File: src/rtl/packet_rx_pkg.sv
// Shared types and defaults for the packet_rx serial receiver.
package packet_rx_pkg;

    localparam int PKT_BITS_DEF   = 18;
    localparam int OVERSAMPLE_DEF = 16;

    typedef enum logic [2:0] {
        IDLE,
        START,
        DATA,
        STOP,
        WAIT_HIGH
    } packet_rx_state_t;

    // Odd convention: a good packet has an odd number of ones.
    function automatic logic odd_parity_ok(input logic [17:0] pkt);
        return ^pkt;
    endfunction

endpackage

File: src/rtl/packet_rx_bit_sampler.sv
// Input synchronizer, mid-bit sample counter and sample decision for packet_rx.
// Optional build macro: PACKET_RX_MAJORITY_EN (2-of-3 vote around mid-bit).
module rx_bit_sampler #(
    parameter int OVERSAMPLE = 16
) (
    input  logic clk,
    input  logic reset_n,
    input  logic i_rx,
    input  logic i_cnt_clr,
    output logic o_sync_bit,
    output logic o_sample_strobe,
    output logic o_sample_val
);

    localparam int CW = $clog2(OVERSAMPLE);

    logic [1:0]    r_sync;
    logic [CW-1:0] r_cnt;

    always_ff @(posedge clk or negedge reset_n) begin
        if (!reset_n) begin
            r_sync <= 2'b11;
        end else begin
            r_sync <= {r_sync[0], i_rx};
        end
    end

    // Counter is power-of-2 sized so it wraps once per bit without a compare.
    always_ff @(posedge clk or negedge reset_n) begin
        if (!reset_n) begin
            r_cnt <= '0;
        end else if (i_cnt_clr) begin
            r_cnt <= '0;
        end else begin
            r_cnt <= r_cnt + 1'b1;
        end
    end

    assign o_sync_bit      = r_sync[1];
    assign o_sample_strobe = (r_cnt == CW'(OVERSAMPLE / 2 - 1));

`ifdef PACKET_RX_MAJORITY_EN
    logic r_prev;

    always_ff @(posedge clk or negedge reset_n) begin
        if (!reset_n) begin
            r_prev <= 1'b1;
        end else begin
            r_prev <= r_sync[1];
        end
    end

    // Third vote is taken from the first sync stage, i.e. the value the
    // synchronized bit will carry next clk, so the decision cycle is unchanged.
    assign o_sample_val = (r_prev & r_sync[1]) | (r_prev & r_sync[0]) |
                          (r_sync[1] & r_sync[0]);
`else
    assign o_sample_val = r_sync[1];
`endif

endmodule

File: src/rtl/packet_rx.sv
// Oversampled serial packet receiver with parity/framing/overrun status.
// Optional build macro: PACKET_RX_MAJORITY_EN (majority-voted bit samples).
module packet_rx
    import packet_rx_pkg::*;
#(
    parameter int PKT_BITS   = PKT_BITS_DEF,
    parameter int OVERSAMPLE = OVERSAMPLE_DEF
) (
    input  logic                clk,
    input  logic                reset_n,
    input  logic                rx_in,
    input  logic                uld_rx_data,
    output logic [PKT_BITS-1:0] rx_data,
    output logic                rx_empty,
    output logic                parity_err,
    output logic                frame_err,
    output logic                overrun
);

    localparam int BW = $clog2(PKT_BITS + 1);

    packet_rx_state_t    r_state;
    packet_rx_state_t    w_next;
    logic [BW-1:0]       r_bit;
    logic [PKT_BITS-1:0] r_shift;
    logic [PKT_BITS-1:0] r_data;
    logic                r_empty;
    logic                r_perr;
    logic                r_ferr;
    logic                r_ovr;

    logic w_sync_bit;
    logic w_strobe;
    logic w_sval;
    logic w_cnt_clr;
    logic w_last_bit;
    logic w_load;
    logic w_stop_bad;
    logic w_par_ok;

    assign w_cnt_clr = (r_state == IDLE) || (r_state == WAIT_HIGH);

    rx_bit_sampler #(
        .OVERSAMPLE (OVERSAMPLE)
    ) u_sampler (
        .clk             (clk),
        .reset_n         (reset_n),
        .i_rx            (rx_in),
        .i_cnt_clr       (w_cnt_clr),
        .o_sync_bit      (w_sync_bit),
        .o_sample_strobe (w_strobe),
        .o_sample_val    (w_sval)
    );

    assign w_last_bit = (r_bit == BW'(PKT_BITS - 1));
    assign w_load     = (r_state == STOP) && w_strobe && w_sval;
    assign w_stop_bad = (r_state == STOP) && w_strobe && !w_sval;

    generate
        if (PKT_BITS == PKT_BITS_DEF) begin : g_par_def
            assign w_par_ok = odd_parity_ok(r_shift);
        end else begin : g_par_gen
            assign w_par_ok = ^r_shift;
        end
    endgenerate

    always_ff @(posedge clk or negedge reset_n) begin
        if (!reset_n) begin
            r_state <= IDLE;
        end else begin
            r_state <= w_next;
        end
    end

    always_comb begin
        w_next = r_state;
        case (r_state)
            IDLE:      if (!w_sync_bit) w_next = START;
            START:     if (w_strobe) w_next = w_sval ? IDLE : DATA;
            DATA:      if (w_strobe && w_last_bit) w_next = STOP;
            STOP:      if (w_strobe) w_next = w_sval ? IDLE : WAIT_HIGH;
            WAIT_HIGH: if (w_sync_bit) w_next = IDLE;
            default:   w_next = IDLE;
        endcase
    end

    // Shift right so the first bit received ends up in bit 0.
    always_ff @(posedge clk or negedge reset_n) begin
        if (!reset_n) begin
            r_bit   <= '0;
            r_shift <= '0;
        end else begin
            if (r_state == START && w_strobe) begin
                r_bit <= '0;
            end
            if (r_state == DATA && w_strobe) begin
                r_shift <= {w_sval, r_shift[PKT_BITS-1:1]};
                r_bit   <= r_bit + 1'b1;
            end
            if (w_stop_bad) begin
                r_shift <= '0;
            end
        end
    end

    // Ordering matters: unload clears first, a same-cycle load then wins.
    always_ff @(posedge clk or negedge reset_n) begin
        if (!reset_n) begin
            r_data  <= '0;
            r_empty <= 1'b1;
            r_perr  <= 1'b0;
            r_ferr  <= 1'b0;
            r_ovr   <= 1'b0;
        end else begin
            if (uld_rx_data) begin
                r_empty <= 1'b1;
                r_perr  <= 1'b0;
                r_ferr  <= 1'b0;
                r_ovr   <= 1'b0;
            end
            if (w_load) begin
                if (r_empty || uld_rx_data) begin
                    r_data  <= r_shift;
                    r_empty <= 1'b0;
                    r_perr  <= ~w_par_ok;
                end else begin
                    r_ovr   <= 1'b1;
                end
            end
            if (w_stop_bad) begin
                r_ferr <= 1'b1;
            end
        end
    end

    assign rx_data    = r_data;
    assign rx_empty   = r_empty;
    assign parity_err = r_perr;
    assign frame_err  = r_ferr;
    assign overrun    = r_ovr;

endmodule

File: config.mk
export PLATFORM = ihp-sg13g2
export DESIGN_NAME = packet_rx
export DESIGN_NICKNAME = d
export VERILOG_FILES = /design/src/rtl/packet_rx_pkg.sv /design/src/rtl/packet_rx_bit_sampler.sv /design/src/rtl/packet_rx.sv
export SDC_FILE = /design/constraint.sdc
export NUM_CORES = 1
export LEC_CHECK = 0
export BUFFER_PORTS_ARGS = -buffer_cell sg13g2_buf_2
export CAP_MARGIN = 20
export CORE_ASPECT_RATIO = 0.5
export CORE_MARGIN = 20
export CORE_UTILIZATION = 43
export DETAILED_ROUTE_END_ITERATION = 10
export SLEW_MARGIN = 0
export SYNTH_ARGS = -nofsm -noshare
export SYNTH_HDL_FRONTEND = slang
export SYNTH_SLANG_ARGS = --single-unit
File: constraint.sdc
create_clock -name clk -period 1.7 [get_ports clk]
set_clock_uncertainty 0.1 [all_clocks]
set_input_delay 0.17 -clock clk [delete_from_list [all_inputs] [get_ports clk]]
set_output_delay 0.17 -clock clk [all_outputs]
set_load 0.1 [all_outputs]
File: ihp-sg13g2_excerpts/config.mk
# From ihp-sg13g2/config.mk (excerpt)
# The design's config.mk overrides what is set with ?=.
export DONT_USE_CELLS += \
sg13g2_lgcp_1 \
sg13g2_sighold \
sg13g2_slgcp_1 \
sg13g2_dfrbp_2
export CORE_MARGIN ?= 17.5
export PLACE_DENSITY ?= 0.65
export MIN_ROUTING_LAYER    ?= Metal2
export MAX_ROUTING_LAYER    ?= Metal5
File: ihp-sg13g2_excerpts/tech.lef
# From ihp-sg13g2/lef/sg13g2_tech.lef (excerpt)
LAYER Metal2
  TYPE ROUTING ;
  DIRECTION VERTICAL ;
  PITCH 0.48 ;
  WIDTH 0.20 ;
END Metal2
LAYER Metal3
  TYPE ROUTING ;
  DIRECTION HORIZONTAL ;
  PITCH 0.42 ;
  WIDTH 0.20 ;
END Metal3
LAYER Metal4
  TYPE ROUTING ;
  DIRECTION VERTICAL ;
  PITCH 0.48 ;
  WIDTH 0.20 ;
END Metal4
LAYER Metal5
  TYPE ROUTING ;
  DIRECTION HORIZONTAL ;
  PITCH 0.42 ;
  WIDTH 0.20 ;
END Metal5
# From ihp-sg13g2/lef/sg13g2_stdcell.lef (excerpt)
SITE CoreSite
  CLASS CORE ;
  SIZE 0.48 BY 3.78 ;
END CoreSite
File: ihp-sg13g2_excerpts/setRC.tcl
# From ihp-sg13g2/setRC.tcl (excerpt)
# kohm/um and pF/um, for estimates until the routed wires are extracted.
set_layer_rc -layer Metal2 -resistance 2.53519E-03 -capacitance 1.69121E-04
set_layer_rc -layer Metal3 -resistance 1.54329E-03 -capacitance 1.82832E-04
set_layer_rc -layer Metal4 -resistance 6.31424E-04 -capacitance 1.66454E-04
set_layer_rc -layer Metal5 -resistance 6.84051E-04 -capacitance 8.57431E-05
set_wire_rc -signal -resistance 2.07259E-03 -capacitance 1.73072E-04
set_wire_rc -clock -resistance 2.48603E-03 -capacitance 1.44812E-04
File: ihp-sg13g2_excerpts/cells.lib
/* Parts of the Liberty data used for synthesis and timing (excerpt, values as in the source).
   Cells: for some kinds of gate, the type with the most total area after synthesis of the first
   run. It also covers part of the worst setup path after synthesis of the first run. Some of that
   path's arcs have their delay table, with only the index points near the path's slews and loads.
   Of an arc's conditions, only those that set its delay on the path are kept. Other cells,
   attributes and tables are omitted. */
/* ihp-sg13g2/lib/sg13g2_stdcell_typ_1p20V_25C.lib */
library (sg13g2_stdcell_typ_1p20V_25C) {
  delay_model : table_lookup;
  capacitive_load_unit (1,pf);
  leakage_power_unit : "1pW";
  time_unit : "1ns";
  voltage_unit : "1V";
  nom_temperature : 25;
  nom_voltage : 1.2;
  operating_conditions (sg13g2_stdcell_typ_1p20V_25C) {
    process : 1;
    temperature : 25;
    voltage : 1.2;
  }
  lu_table_template (TIMING_DELAY_7x7ds1) {
    variable_1 : input_net_transition;
    variable_2 : total_output_net_capacitance;
  }
  cell (sg13g2_and3_2) {
    area : 12.7008;
    pin (X) {
      direction : "output";
      function : "(A*B*C)";
      timing () {
        related_pin : "B";
        timing_sense : positive_unate;
        timing_type : combinational;
        cell_rise (TIMING_DELAY_7x7ds1) {
          index_1 ("0.0186, 0.0966");
          index_2 ("0.001, 0.0468");
          values ( \
            "0.121094, 0.210044", \
            "0.153584, 0.242931" \
          );
        }
      }
    }
    pin (A) {
      direction : "input";
      capacitance : 0.00255446;
    }
    pin (B) {
      direction : "input";
      capacitance : 0.00252396;
    }
    pin (C) {
      direction : "input";
      capacitance : 0.00252784;
    }
  }
  cell (sg13g2_buf_8) {
    area : 23.5872;
    pin (X) {
      direction : "output";
      function : "A";
      timing () {
        related_pin : "A";
        timing_sense : positive_unate;
        timing_type : combinational;
        cell_fall (TIMING_DELAY_7x7ds1) {
          index_1 ("0.0186, 0.0966, 0.174");
          index_2 ("0.001, 0.1872");
          values ( \
            "0.0630408, 0.128584", \
            "0.100198, 0.166951", \
            "0.124937, 0.193854" \
          );
        }
      }
    }
    pin (A) {
      direction : "input";
      capacitance : 0.00856578;
    }
  }
  cell (sg13g2_dfrbpq_1) {
    area : 48.9888;
    cell_leakage_power : 510.516;
    pin (Q) {
      direction : "output";
      function : "IQ";
      timing () {
        related_pin : "CLK";
        timing_sense : non_unate;
        timing_type : rising_edge;
        cell_rise (TIMING_DELAY_7x7ds1) {
          index_1 ("0.0186, 0.0966");
          index_2 ("0.001, 0.0234, 0.039");
          values ( \
            "0.156312, 0.221556, 0.264872", \
            "0.193883, 0.259702, 0.303134" \
          );
        }
      }
    }
    pin (CLK) {
      direction : "input";
      capacitance : 0.00276968;
    }
    pin (D) {
      direction : "input";
      capacitance : 0.00141962;
    }
    pin (RESET_B) {
      direction : "input";
      capacitance : 0.00508666;
    }
    ff (IQ,IQN) {
      clear : "RESET_B'";
      clocked_on : "CLK";
      next_state : "D";
    }
  }
  cell (sg13g2_mux2_1) {
    area : 18.144;
    cell_leakage_power : 246.339;
    pin (X) {
      direction : "output";
      function : "(!S*A0)+(S*A1)";
      timing () {
        related_pin : "S";
        timing_sense : negative_unate;
        timing_type : combinational;
        when : "(A0 * !A1)";
        cell_rise (TIMING_DELAY_7x7ds1) {
          index_1 ("0.0186, 0.0966");
          index_2 ("0.001, 0.0234");
          values ( \
            "0.115562, 0.184804", \
            "0.148863, 0.218209" \
          );
        }
      }
    }
    pin (A0) {
      direction : "input";
      capacitance : 0.00278055;
    }
    pin (A1) {
      direction : "input";
      capacitance : 0.00288461;
    }
    pin (S) {
      direction : "input";
      capacitance : 0.00505031;
    }
  }
  cell (sg13g2_nand2_1) {
    area : 7.2576;
    cell_leakage_power : 81.2456;
    pin (Y) {
      direction : "output";
      function : "!(A*B)";
    }
    pin (A) {
      direction : "input";
      capacitance : 0.00288593;
    }
    pin (B) {
      direction : "input";
      capacitance : 0.00297812;
    }
  }
  cell (sg13g2_nand2_2) {
    area : 10.8864;
    pin (Y) {
      direction : "output";
      function : "!(A*B)";
      timing () {
        related_pin : "B";
        timing_sense : negative_unate;
        timing_type : combinational;
        cell_fall (TIMING_DELAY_7x7ds1) {
          index_1 ("0.0966, 0.174");
          index_2 ("0.001, 0.0468");
          values ( \
            "0.0573555, 0.170153", \
            "0.0707263, 0.201703" \
          );
        }
      }
    }
    pin (A) {
      direction : "input";
      capacitance : 0.00559162;
    }
    pin (B) {
      direction : "input";
      capacitance : 0.00571313;
    }
  }
  cell (sg13g2_nor3_2) {
    area : 16.3296;
    pin (Y) {
      direction : "output";
      function : "!(A+B+C)";
      timing () {
        related_pin : "B";
        timing_sense : negative_unate;
        timing_type : combinational;
        cell_rise (TIMING_DELAY_7x7ds1) {
          index_1 ("0.0186, 0.0966, 0.174");
          index_2 ("0.001, 0.0468");
          values ( \
            "0.0646975, 0.269395", \
            "0.0892436, 0.298488", \
            "0.103805, 0.324675" \
          );
        }
      }
    }
    pin (A) {
      direction : "input";
      capacitance : 0.00575969;
    }
    pin (B) {
      direction : "input";
      capacitance : 0.0057518;
    }
    pin (C) {
      direction : "input";
      capacitance : 0.00557185;
    }
  }
  cell (sg13g2_xnor2_1) {
    area : 14.5152;
    cell_leakage_power : 194.767;
    pin (Y) {
      direction : "output";
      function : "!(A^B)";
    }
    pin (A) {
      direction : "input";
      capacitance : 0.00562179;
    }
    pin (B) {
      direction : "input";
      capacitance : 0.00508831;
    }
  }
}
The excerpt's cells in the synthesized netlist of the first run
{"cell_type": "dfrbpq_1", "n": 54, "total_area_um2": 2645.4}
{"cell_type": "mux2_1", "n": 16, "total_area_um2": 290.3}
{"cell_type": "nand2_1", "n": 37, "total_area_um2": 268.5}
{"cell_type": "xnor2_1", "n": 18, "total_area_um2": 261.3}
{"cell_type": "buf_8", "n": 4, "total_area_um2": 94.3}
{"cell_type": "nor3_2", "n": 2, "total_area_um2": 32.7}
{"cell_type": "and3_2", "n": 1, "total_area_um2": 12.7}
{"cell_type": "nand2_2", "n": 1, "total_area_um2": 10.9}
{"cell_type": "other types (20)", "n": 78, "total_area_um2": 736.6}
{"cell_type": "total", "n": 211, "total_area_um2": 4352.7}

Cell delays on the worst setup path before layout of the first run
Ideal clock, no wire load.
{"block": "synth_path_start", "path_type": "reg2reg", "launch_clock_arrival_ns": 0.0000}
{"cell_type": "dfrbpq_1", "pins": "CLK->Q", "edge_in_out": "rise->rise", "input_slew_ns": 0.0000, "output_load_pF": 0.0169, "arc_delay_ns": 0.1936}
{"cell_type": "and3_2", "pins": "B->X", "edge_in_out": "rise->rise", "input_slew_ns": 0.0782, "output_load_pF": 0.0113, "arc_delay_ns": 0.1660}
{"cell_type": "nand3_1", "pins": "C->Y", "edge_in_out": "rise->fall", "input_slew_ns": 0.0503, "output_load_pF": 0.0167, "arc_delay_ns": 0.1642}
{"cell_type": "nor3_2", "pins": "B->Y", "edge_in_out": "fall->rise", "input_slew_ns": 0.1591, "output_load_pF": 0.0090, "arc_delay_ns": 0.1394}
{"cell_type": "nand2_2", "pins": "B->Y", "edge_in_out": "rise->fall", "input_slew_ns": 0.1064, "output_load_pF": 0.0218, "arc_delay_ns": 0.1114}
{"cell_type": "buf_8", "pins": "A->X", "edge_in_out": "fall->fall", "input_slew_ns": 0.0827, "output_load_pF": 0.0500, "arc_delay_ns": 0.1111}
{"cell_type": "mux2_1", "pins": "S->X", "edge_in_out": "fall->rise", "input_slew_ns": 0.0360, "output_load_pF": 0.0014, "arc_delay_ns": 0.1242}
{"block": "synth_capture", "t_arrival_ns": 1.0100, "required_ns": 1.4762, "slack_ns": 0.4662}

==> out/results.ini, run 1 <==
[pwr]
p_per_area_nw_per_um2=587
leakage_uw=0.330
intPower_uw=2340
comb_power_share=0.081
swShare=0.173
p_sw_uw=490
ir_drop_mv=3.90
p_clk_frac=0.242
seqPwrFrac=0.677

[clock_network]
htree_levels=3
ctsRootBufferMaster=buf_8
cts_buffers=9
clock_tree.buffer_depth=2
tritoncts=built
cts_resized=0
cts.sinks=54
clk_latency_ns=0.18
clk_pin_slew_ns=0.03

[final_layout]
finalNonFillerCells=257
fin_area_sq_um=4820
nets=261
drive_above_1_share=0.167
num_antenna_cells=0
area_delta_synth_final_pct=10.6

[floorplanning]
nWellTaps=0
dieHeight_um=111
rows=18
die_area_sq_um=20300
core-area_sq_um=9670
initial_core_util=0.450
io_pins=26
die_x_um=182

[place]
portBuffers=25
dp.cells=245
dp_hpwl_mm=4.55
preCtsSetupSlack_ns=0.215
place_congestion=0.465
dpl_cell_area_sq_um=4580

[run_status]
outcome=complete, no violations

[sta]
setup_tns_ns=0
finalHoldViolCount=0
final.period_utilization=0.873
fmax_ghz=0.674
finalCriticalPeriod_ns=1.48
max-slew-margin-rel=0.891
rsz0062_at_grt=false
tightest_slew_ns=0.274
drv_slew=0
drv_fanout=0
setup_violations=0
layout_setup_ws_ns=0.216

[route]
totalWireLength_mm=6.05
vias=1540
ant_nets=0
wl_per_cell_um=23.5
remaining_drc_errors=0
drt_iter0_markers=52
dr.pass1.iters=4
via_per_inst=5.99

[logic_synthesis]
synth-compound-area-share=0.0558
synth_seq_area_share=0.608
synth_comb_area_leader=simple AND/OR/NAND/NOR gates
yosys.area.top_type=dfrbpq_1
yosys-top-cells-count=54 x dfrbpq_1, 37 x nand2_1, 20 x a21oi_1
synth_ff_type=dfrbpq_1
ys_seq_elements=54
synthCells=211
synthTopCellsByArea=dfrbpq_1 61%, mux2_1 6.7%, nand2_1 6.2%
synth_fp_nets=215
synth.most_common_cell=dfrbpq_1
syn_avg_cell_area_sq_um=20.6
yosysWarningCount=1
synth_top_area_frac=0.608
synth_xor_area_frac=0.0834
syn-cell-area_sq_um=4350
ys_types=28
synth-simple-area-share=0.145
muxShareOfSynthArea=0.0713

[critical_path]
path_max_fanout=8
crit_arrival_ns=1.43
critical_path_class=flop to flop
cp_slowest_cell=dfrbpq_1
r2r-start=r_state[1]
cp-start-kind=flop
cp-endpoint=r_shift[9]
path_cells=nand2b_1, nor3_1, nand2b_1, buf_2, buf_1, nand2_1, a21oi_1
crit_top_cell=nand2b_1
regToRegSetupSlack_ns=0.22
worstPathRequired_ns=1.65
worst_r2r_path_depth=7
end_kind=flop
cpPeakStageDelay_ns=0.26
r2r_end=r_shift[9]
crit_path_start=r_state[1]

[global_routing]
grt_max_degree=9
antenna_found_initial=0
grt_overflow=0
grtUsageTotal=0.0432
grt_pass1_wl_mm=10.1
grt_pass1_vias=1650

[hold_path]
hold_depth=2
hp-class=input port to flop

[run]
maxCapViolCount=0

-- cells in the final DEF (no fill, tap or decap), drive strengths merged --
| cell type | synthesis | final |
|---|---|---|
| a21oi | 20 | 20 |
| a221oi | 1 | 1 |
| a22oi | 1 | 1 |
| and2 | 1 | 1 |
| and3 | 1 | 1 |
| buf | 8 | 51 |
| dfrbpq | 54 | 54 |
| dlygate4sd3 | 0 | 1 |
| inv | 5 | 7 |
| mux2 | 17 | 17 |
| nand2 | 38 | 38 |
| nand2b | 6 | 6 |
| nand3 | 5 | 5 |
| nand3b | 2 | 2 |
| nand4 | 1 | 1 |
| nor2 | 13 | 13 |
| nor2b | 3 | 3 |
| nor3 | 5 | 5 |
| o21ai | 4 | 4 |
| or2 | 1 | 1 |
| xnor2 | 18 | 18 |
| xor2 | 7 | 7 |
-- how the worst min path moves through the flow --
stage | slack, ns | endpoint | from
global placement | 0.08 | u_sampler.r_sync[1] | u_sampler.r_sync[0]
finish | 0.05 | overrun | uld_rx_data
CTS | 0.04 | overrun | uld_rx_data
floorplan | 0.08 | u_sampler.r_sync[1] | u_sampler.r_sync[0]
detailed placement | 0.09 | u_sampler.r_sync[1] | u_sampler.r_sync[0]
global route | 0.04 | overrun | uld_rx_data
-- state kept, by name, summed over array words and instances (netlist names) --
signal,cells
frame_err,1
overrun,1
parity_err,1
r_bit,5
r_shift,18
r_state,3
rx_data,18
rx_empty,1
u_sampler.r_cnt,4
u_sampler.r_sync,2
-- cell families after synthesis --
| kind of cell | after synthesis |
|---|---|
| compound gates | 26 |
| xor+xnor | 25 |
| buf+inv | 13 |
| flops | 54 |
| mux | 17 |
| simple gates | 76 |
-- layout make-up --
| type | count | area [sq um] |
|---|---|---|
| Fill cell | 538 | 4850 |
| Multi-Input combinational cell | 144 | 1550 |
| Clock inverter | 2 | 10.9 |
| Timing Repair Buffer | 43 | 372 |
| Sequential cell | 54 | 2650 |
| Clock buffer | 9 | 212 |
| Inverter | 5 | 27.2 |
-- layer usage --
metal,global-route usage,routed length (um),up-vias
Metal1,-,-,836
Metal4,0,39,2
Metal3,0.0675,2620,19
Metal5,0,2,-
Metal2,0.111,3390,683
-- metrics by stage --
stage / total power (uW) / hold slack [ns] / util
CTS: 2850 / 0.0419 / 0.498
global route: 2920 / 0.0418 / 0.498
finish: 2830 / 0.0476 / 0.498
floorplan: 2110 / 0.0836 / -
global placement: 2150 / 0.0849 / 0.473
detailed placement: 2160 / 0.0860 / 0.473
-- timing repair --
item | in CTS | in global routing
hold buffers | 1 | 0
endpoints found under the hold margin | 1 | 0
setup buffers | 0 | 0
-- power by group through the flow --
| stage | registers (uW) | clock network, uW | logic (uW) |
|---|---|---|---|
| after CTS | 1920 | 701 | 233 |
| after global placement | 1930 | 0 | 223 |
| after detailed placement | 1930 | 0 | 227 |
| after floorplan | 1930 | 0 | 172 |
| final | 1920 | 684 | 229 |
| after global routing | 1920 | 745 | 255 |
-- critical path: cells and delay by family, from the launching register on --
family                 cells  cell delay [ns]
buffers and inverters      2             0.31
and+or+nand+nor            4             0.63
AOI/OAI and AO/OA          1             0.07
DFF                        1             0.26
Note: power is estimated with default switching activity, not from simulation.
==> inputs of run 2 (changes only) <==
--- a/config.mk
+++ b/config.mk
@@ -5,13 +5,13 @@
 export SDC_FILE = /design/constraint.sdc
 export NUM_CORES = 1
 export LEC_CHECK = 0
+export ABC_AREA = 1
 export BUFFER_PORTS_ARGS = -buffer_cell sg13g2_buf_2
 export CAP_MARGIN = 20
 export CORE_ASPECT_RATIO = 0.5
 export CORE_MARGIN = 20
 export CORE_UTILIZATION = 43
 export DETAILED_ROUTE_END_ITERATION = 10
-export SLEW_MARGIN = 0
 export SYNTH_ARGS = -nofsm -noshare
 export SYNTH_HDL_FRONTEND = slang
 export SYNTH_SLANG_ARGS = --single-unit
==> constraint.sdc (replaced) <==
create_clock -name clk -period 1.7 [get_ports clk]
set_clock_uncertainty 0.1 [all_clocks]
set_input_delay 0.085 -clock clk [delete_from_list [all_inputs] [get_ports clk]]
set_output_delay 0.085 -clock clk [all_outputs]
set_load 0.1 [all_outputs]
==> run 2 against run 1 <==
Against the previous run:
- area after synthesis is 0.83% higher
- core utilization is 0.66 points higher
- sequential power hardly changed
- non-clock buffer count stayed put
- register-to-register slack better by 0.02 ns
- sequential cell count stayed put
- clock-buffer cell count stayed put
- setup slack better by 0.017 ns
- critical endpoint is now parity_err
- largest cell class unchanged
==> out/results.ini, run 2 <==
[run_status]
outcome=complete, no violations

[sta]
final.period_utilization=0.863
finalHoldViolCount=0
finalCriticalPeriod_ns=1.47
drv_slew=0
drv_fanout=0
setup_tns_ns=0
tightest_slew_ns=0.263
rsz0062_at_grt=false
setup_violations=0
max-slew-margin-rel=0.895
fmax_ghz=0.682

[place]
place_congestion=0.468
portBuffers=25
dp_hpwl_mm=4.80

[global_routing]
grt_max_degree=9
grt_pass1_wl_mm=10.3
grtUsageTotal=0.0447
grt_overflow=0
antenna_found_initial=0
grt_pass1_vias=1665

[logic_synthesis]
synthCells=223
yosys.area.top_type=dfrbpq_1
synth_ff_type=dfrbpq_1
yosysWarningCount=1
synth_fp_nets=227
synth.most_common_cell=dfrbpq_1
synthTopCellsByArea=dfrbpq_1 60%, mux2_1 7.4%, nand2_1 5.3%
synth_top_area_frac=0.603
ys_seq_elements=54
syn-cell-area_sq_um=4390
ys_types=24
synth_seq_area_share=0.603
yosys-top-cells-count=54 x dfrbpq_1, 32 x nand2_1, 24 x o21ai_1
syn_avg_cell_area_sq_um=19.7

[critical_path]
r2r-start=u_sampler.r_cnt[0]
crit_arrival_ns=1.43
regToRegSetupSlack_ns=0.23
path_max_fanout=7
end_kind=flop
path_cells=nand2_2, nor2b_2, nand2b_2, inv_2, nand2_2, nor2b_2, buf_1, inv_1, nand3_1, nand2_1
critPathBufInv=3
cpPeakStageDelay_ns=0.24
worstPathRequired_ns=1.66
r2r_end=parity_err
cp-start-kind=flop
critical_path_class=flop to flop
critPathTopFamily=simple AND/OR/NAND/NOR gates
cp_slowest_cell=buf_1
worst_r2r_path_depth=10

[route]
wl_per_cell_um=23.2
via_per_inst=5.93
totalWireLength_mm=6.31
wl_metal2_mm=3.37
vias=1614
dr.pass1.iters=4
drt_iter0_markers=57
ant_nets=0
wl_metal4_um=57
wl_metal3_mm=2.88
remaining_drc_errors=0

[clock_network]
cts.sinks=54
cts_resized=0
tritoncts=built
htree_levels=3
clk_pin_slew_ns=0.03
cts_buffers=9
ctsRootBufferMaster=buf_8
clk_latency_ns=0.18
clock_tree.buffer_depth=2

[final_layout]
area_delta_synth_final_pct=11.5
ff_latch_area_sq_um=2650
finish.utilization=0.505
final_common_cell=dfrbpq_1
num_antenna_cells=0
nets=276
multiInputGateArea_sq_um=1530
n_fill_cell=557
drive_above_1_share=0.191
final_cell_mix=54 x dfrbpq_1, 32 x nand2_1, 26 x buf_2

[hold_path]
hp-class=input port to async pin

[floorplanning]
core-area_sq_um=9700
rows=18
io_pins=26
die_area_sq_um=20400
dieHeight_um=111
die_x_um=183
nWellTaps=0
initial_core_util=0.452

[pwr]
leakage_uw=0.323
p_per_area_nw_per_um2=603
ir_drop_mv=6.46

[run]
maxCapViolCount=0

-- run 2: metal layers --
metal	GRT usage	part of all wire	up-vias
Metal5	0	0	-
Metal4	0	0.0090	0
Metal3	0.0721	0.46	16
Metal2	0.112	0.53	725
Metal1	-	-	873
-- run 2: metrics by stage --
stage          cells  hold slack, ns  worst slack [ns]  total power, uW  area [sq um]
2_1_floorplan    223          0.0358             0.574             2200          4390
3_3_place_gp     259          0.0852             0.278             2280          4640
3_5_place_dp     259          0.0858             0.216             2290          4640
4_1_cts          272          0.0478             0.207             2970          4900
5_1_grt          272          0.0465            0.0846             3060          4900
6_report         272          0.0478             0.233             2950          4900
-- run 2: cell families after synthesis --
group	share of synthesized area
muxes	0.0744
DFF	0.603
AOI/OAI and AO/OA	0.0612
xor gates and xnor gates	0.0529
buffers and inverters	0.0484
and+or+nand+nor	0.160
-- run 2: worst max path at each step --
stage | start | to | cells past startpoint
6_report | u_sampler.r_cnt[0] | parity_err | 10
5_1_grt | u_sampler.r_cnt[0] | rx_data[17] | 9
4_1_cts | u_sampler.r_cnt[0] | parity_err | 10
3_5_place_dp | u_sampler.r_cnt[0] | parity_err | 10
3_3_place_gp | u_sampler.r_cnt[0] | rx_data[0] | 9
2_1_floorplan | u_sampler.r_cnt[0] | rx_data[10] | 9
-- run 2: report_power, final --
| group | switching, uW | internal, uW |
|---|---|---|
| combinational | 223 | 123 |
| clock | 287 | 393 |
| sequential | 52.2 | 1870 |
| total | 563 | 2390 |
-- run 2: area by class of cell --
type	instances	area share
clock buffer	9	0.0434
clock inverter	2	0.00222
inverter	19	0.0241
multi-input combinational	145	0.313
sequential	54	0.540
timing repair buffer	43	0.0771
-- run 2: timing repair --
action | 4_1_cts | 5_1_grt
hold buffers | 2 | 0
setup buffers | 0 | 0
endpoints found under the hold margin | 2 | 0
==> inputs of run 3 (changes only) <==
==> constraint.sdc (replaced) <==
create_clock -name clk -period 1.7 [get_ports clk]
set_clock_uncertainty 0.1 [all_clocks]
set_input_delay 0.51 -clock clk [delete_from_list [all_inputs] [get_ports clk]]
set_output_delay 0.51 -clock clk [all_outputs]
set_load 0.1 [all_outputs]
==> run 3 against run 2 <==
Against the previous run:
- combinational power is essentially flat
- cell area shrank 0.26%
- core utilization shrank 0.13 points
- clock power is essentially flat
- sequential power is essentially flat
- largest cell class unchanged
==> out/results.ini, run 3 (same netlist as run 2, synthesis figures left out) <==
[sta]
max-slew-margin-rel=0.878
setup_violations=0
tightest_slew_ns=0.305
setup_tns_ns=0
finalHoldViolCount=0
fmax_ghz=0.721
drv_fanout=0
rsz0062_at_grt=false
finalCriticalPeriod_ns=1.39
drv_slew=0
final.period_utilization=0.816

[floorplanning]
dieHeight_um=111
initial_core_util=0.452
io_pins=26
die_area_sq_um=20400
nWellTaps=0
die_x_um=183
rows=18
core-area_sq_um=9700

[clock_network]
ctsRootBufferMaster=buf_8
clk_pin_slew_ns=0.03
clk_latency_ns=0.17
cts.sinks=54
cts_buffers=9
postCtsHoldBufs=0
cts_setup_buffers=0
tritoncts=built
clock_tree.buffer_depth=2
htree_levels=3
cts_resized=0

[critical_path]
path_max_fanout=7
r2r-start=u_sampler.r_cnt[0]
end_kind=flop
r2r_end=rx_data[12]
regToRegSetupSlack_ns=0.31
cp-start-kind=flop
crit_arrival_ns=1.34
worst_r2r_path_depth=8
worstPathRequired_ns=1.66
critical_path_class=flop to flop

[route]
wl_metal3_mm=2.71
wl_per_cell_um=22.7
via_per_inst=5.82
dr.pass1.iters=4
remaining_drc_errors=0
drt_iter0_markers=91
wl_metal4_um=15
vias=1583
totalWireLength_mm=6.18
wl_metal2_mm=3.45
ant_nets=0

[final_layout]
area_delta_synth_final_pct=11.2
final_cell_mix=54 x dfrbpq_1, 32 x nand2_1, 29 x buf_2
drive_above_1_share=0.202
num_antenna_cells=0
nets=276
final_common_cell=dfrbpq_1

[hold_path]
hp-class=flop to flop
worst_hold_path.endpoint=u_sampler.r_sync[1]
hold_depth=0
worst_hold_startpoint=u_sampler.r_sync[0]

[pwr]
leakage_uw=0.329
p_per_area_nw_per_um2=605
seqPwrFrac=0.651
intPower_uw=2390
p_clk_frac=0.230
ir_drop_mv=4.09
p_sw_uw=566
swShare=0.192
p_total_uw=2950
comb_power_share=0.119

[place]
dp_hpwl_mm=4.87
place_congestion=0.466
portBuffers=25

[run]
maxCapViolCount=0

[global_routing]
grt_max_degree=9
grtUsageTotal=0.0443
grt_pass1_wl_mm=10.4
grt_overflow=0
antenna_found_initial=0
grt_pass1_vias=1693

[run_status]
outcome=complete, no violations

==> run 3: area by class of cell <==
cell class	count	area, sq um
repair buffers	43	365
clock buffers	9	212
inverters	19	118
multi-input cells	145	1530
clock inverters	2	10.9
fillers	535	4820
flip-flops and latches	54	2650
==> run 3: worst max path at each step <==
stage | to | from
after CTS | rx_data[12] | u_sampler.r_cnt[0]
after floorplan | rx_data[10] | uld_rx_data
after global routing | rx_data[12] | u_sampler.r_cnt[0]
final | rx_data[12] | u_sampler.r_cnt[0]
after global placement | rx_data[9] | uld_rx_data
after detailed placement | rx_data[12] | uld_rx_data
==> run 3: power by group through the flow <==
stage | logic, uW | registers, uW | clock network [uW]
2_1_floorplan | 200 | 2000 | 0
3_3_place_gp | 341 | 1940 | 0
4_1_cts | 352 | 1920 | 696
6_report | 350 | 1920 | 680
3_5_place_dp | 350 | 1940 | 0
5_1_grt | 385 | 1930 | 734
==> run 3: worst max-delay path, stage by stage (launching register included) <==
cell      delay [ns]
dfrbpq_1        0.20
nand2_2         0.07
nor2b_2         0.08
nand2b_2        0.12
inv_2           0.05
nand2_2         0.07
nor2b_2         0.19
buf_1           0.20
mux2_1          0.19
==> run 3: metal layers <==
layer | vias to the layer above | track usage | share of wire
Metal1 | 882 | - | -
Metal3 | 6 | 0.0707 | 0.44
Metal4 | 0 | 0 | 0.0024
Metal2 | 695 | 0.112 | 0.56
Metal5 | - | 0 | 0
==> run 3: metrics by stage <==
stage	instances	util	setup slack [ns]	area (sq um)	hold slack, ns
3_3_place_gp	261	0.480	0.196	4660	0.0844
3_5_place_dp	261	0.480	0.167	4660	0.0845
4_1_cts	272	0.503	0.293	4880	0.0932
2_1_floorplan	223	-	0.438	4390	0.0836
6_report	272	0.503	0.313	4880	0.0937
5_1_grt	272	0.503	0.179	4880	0.103
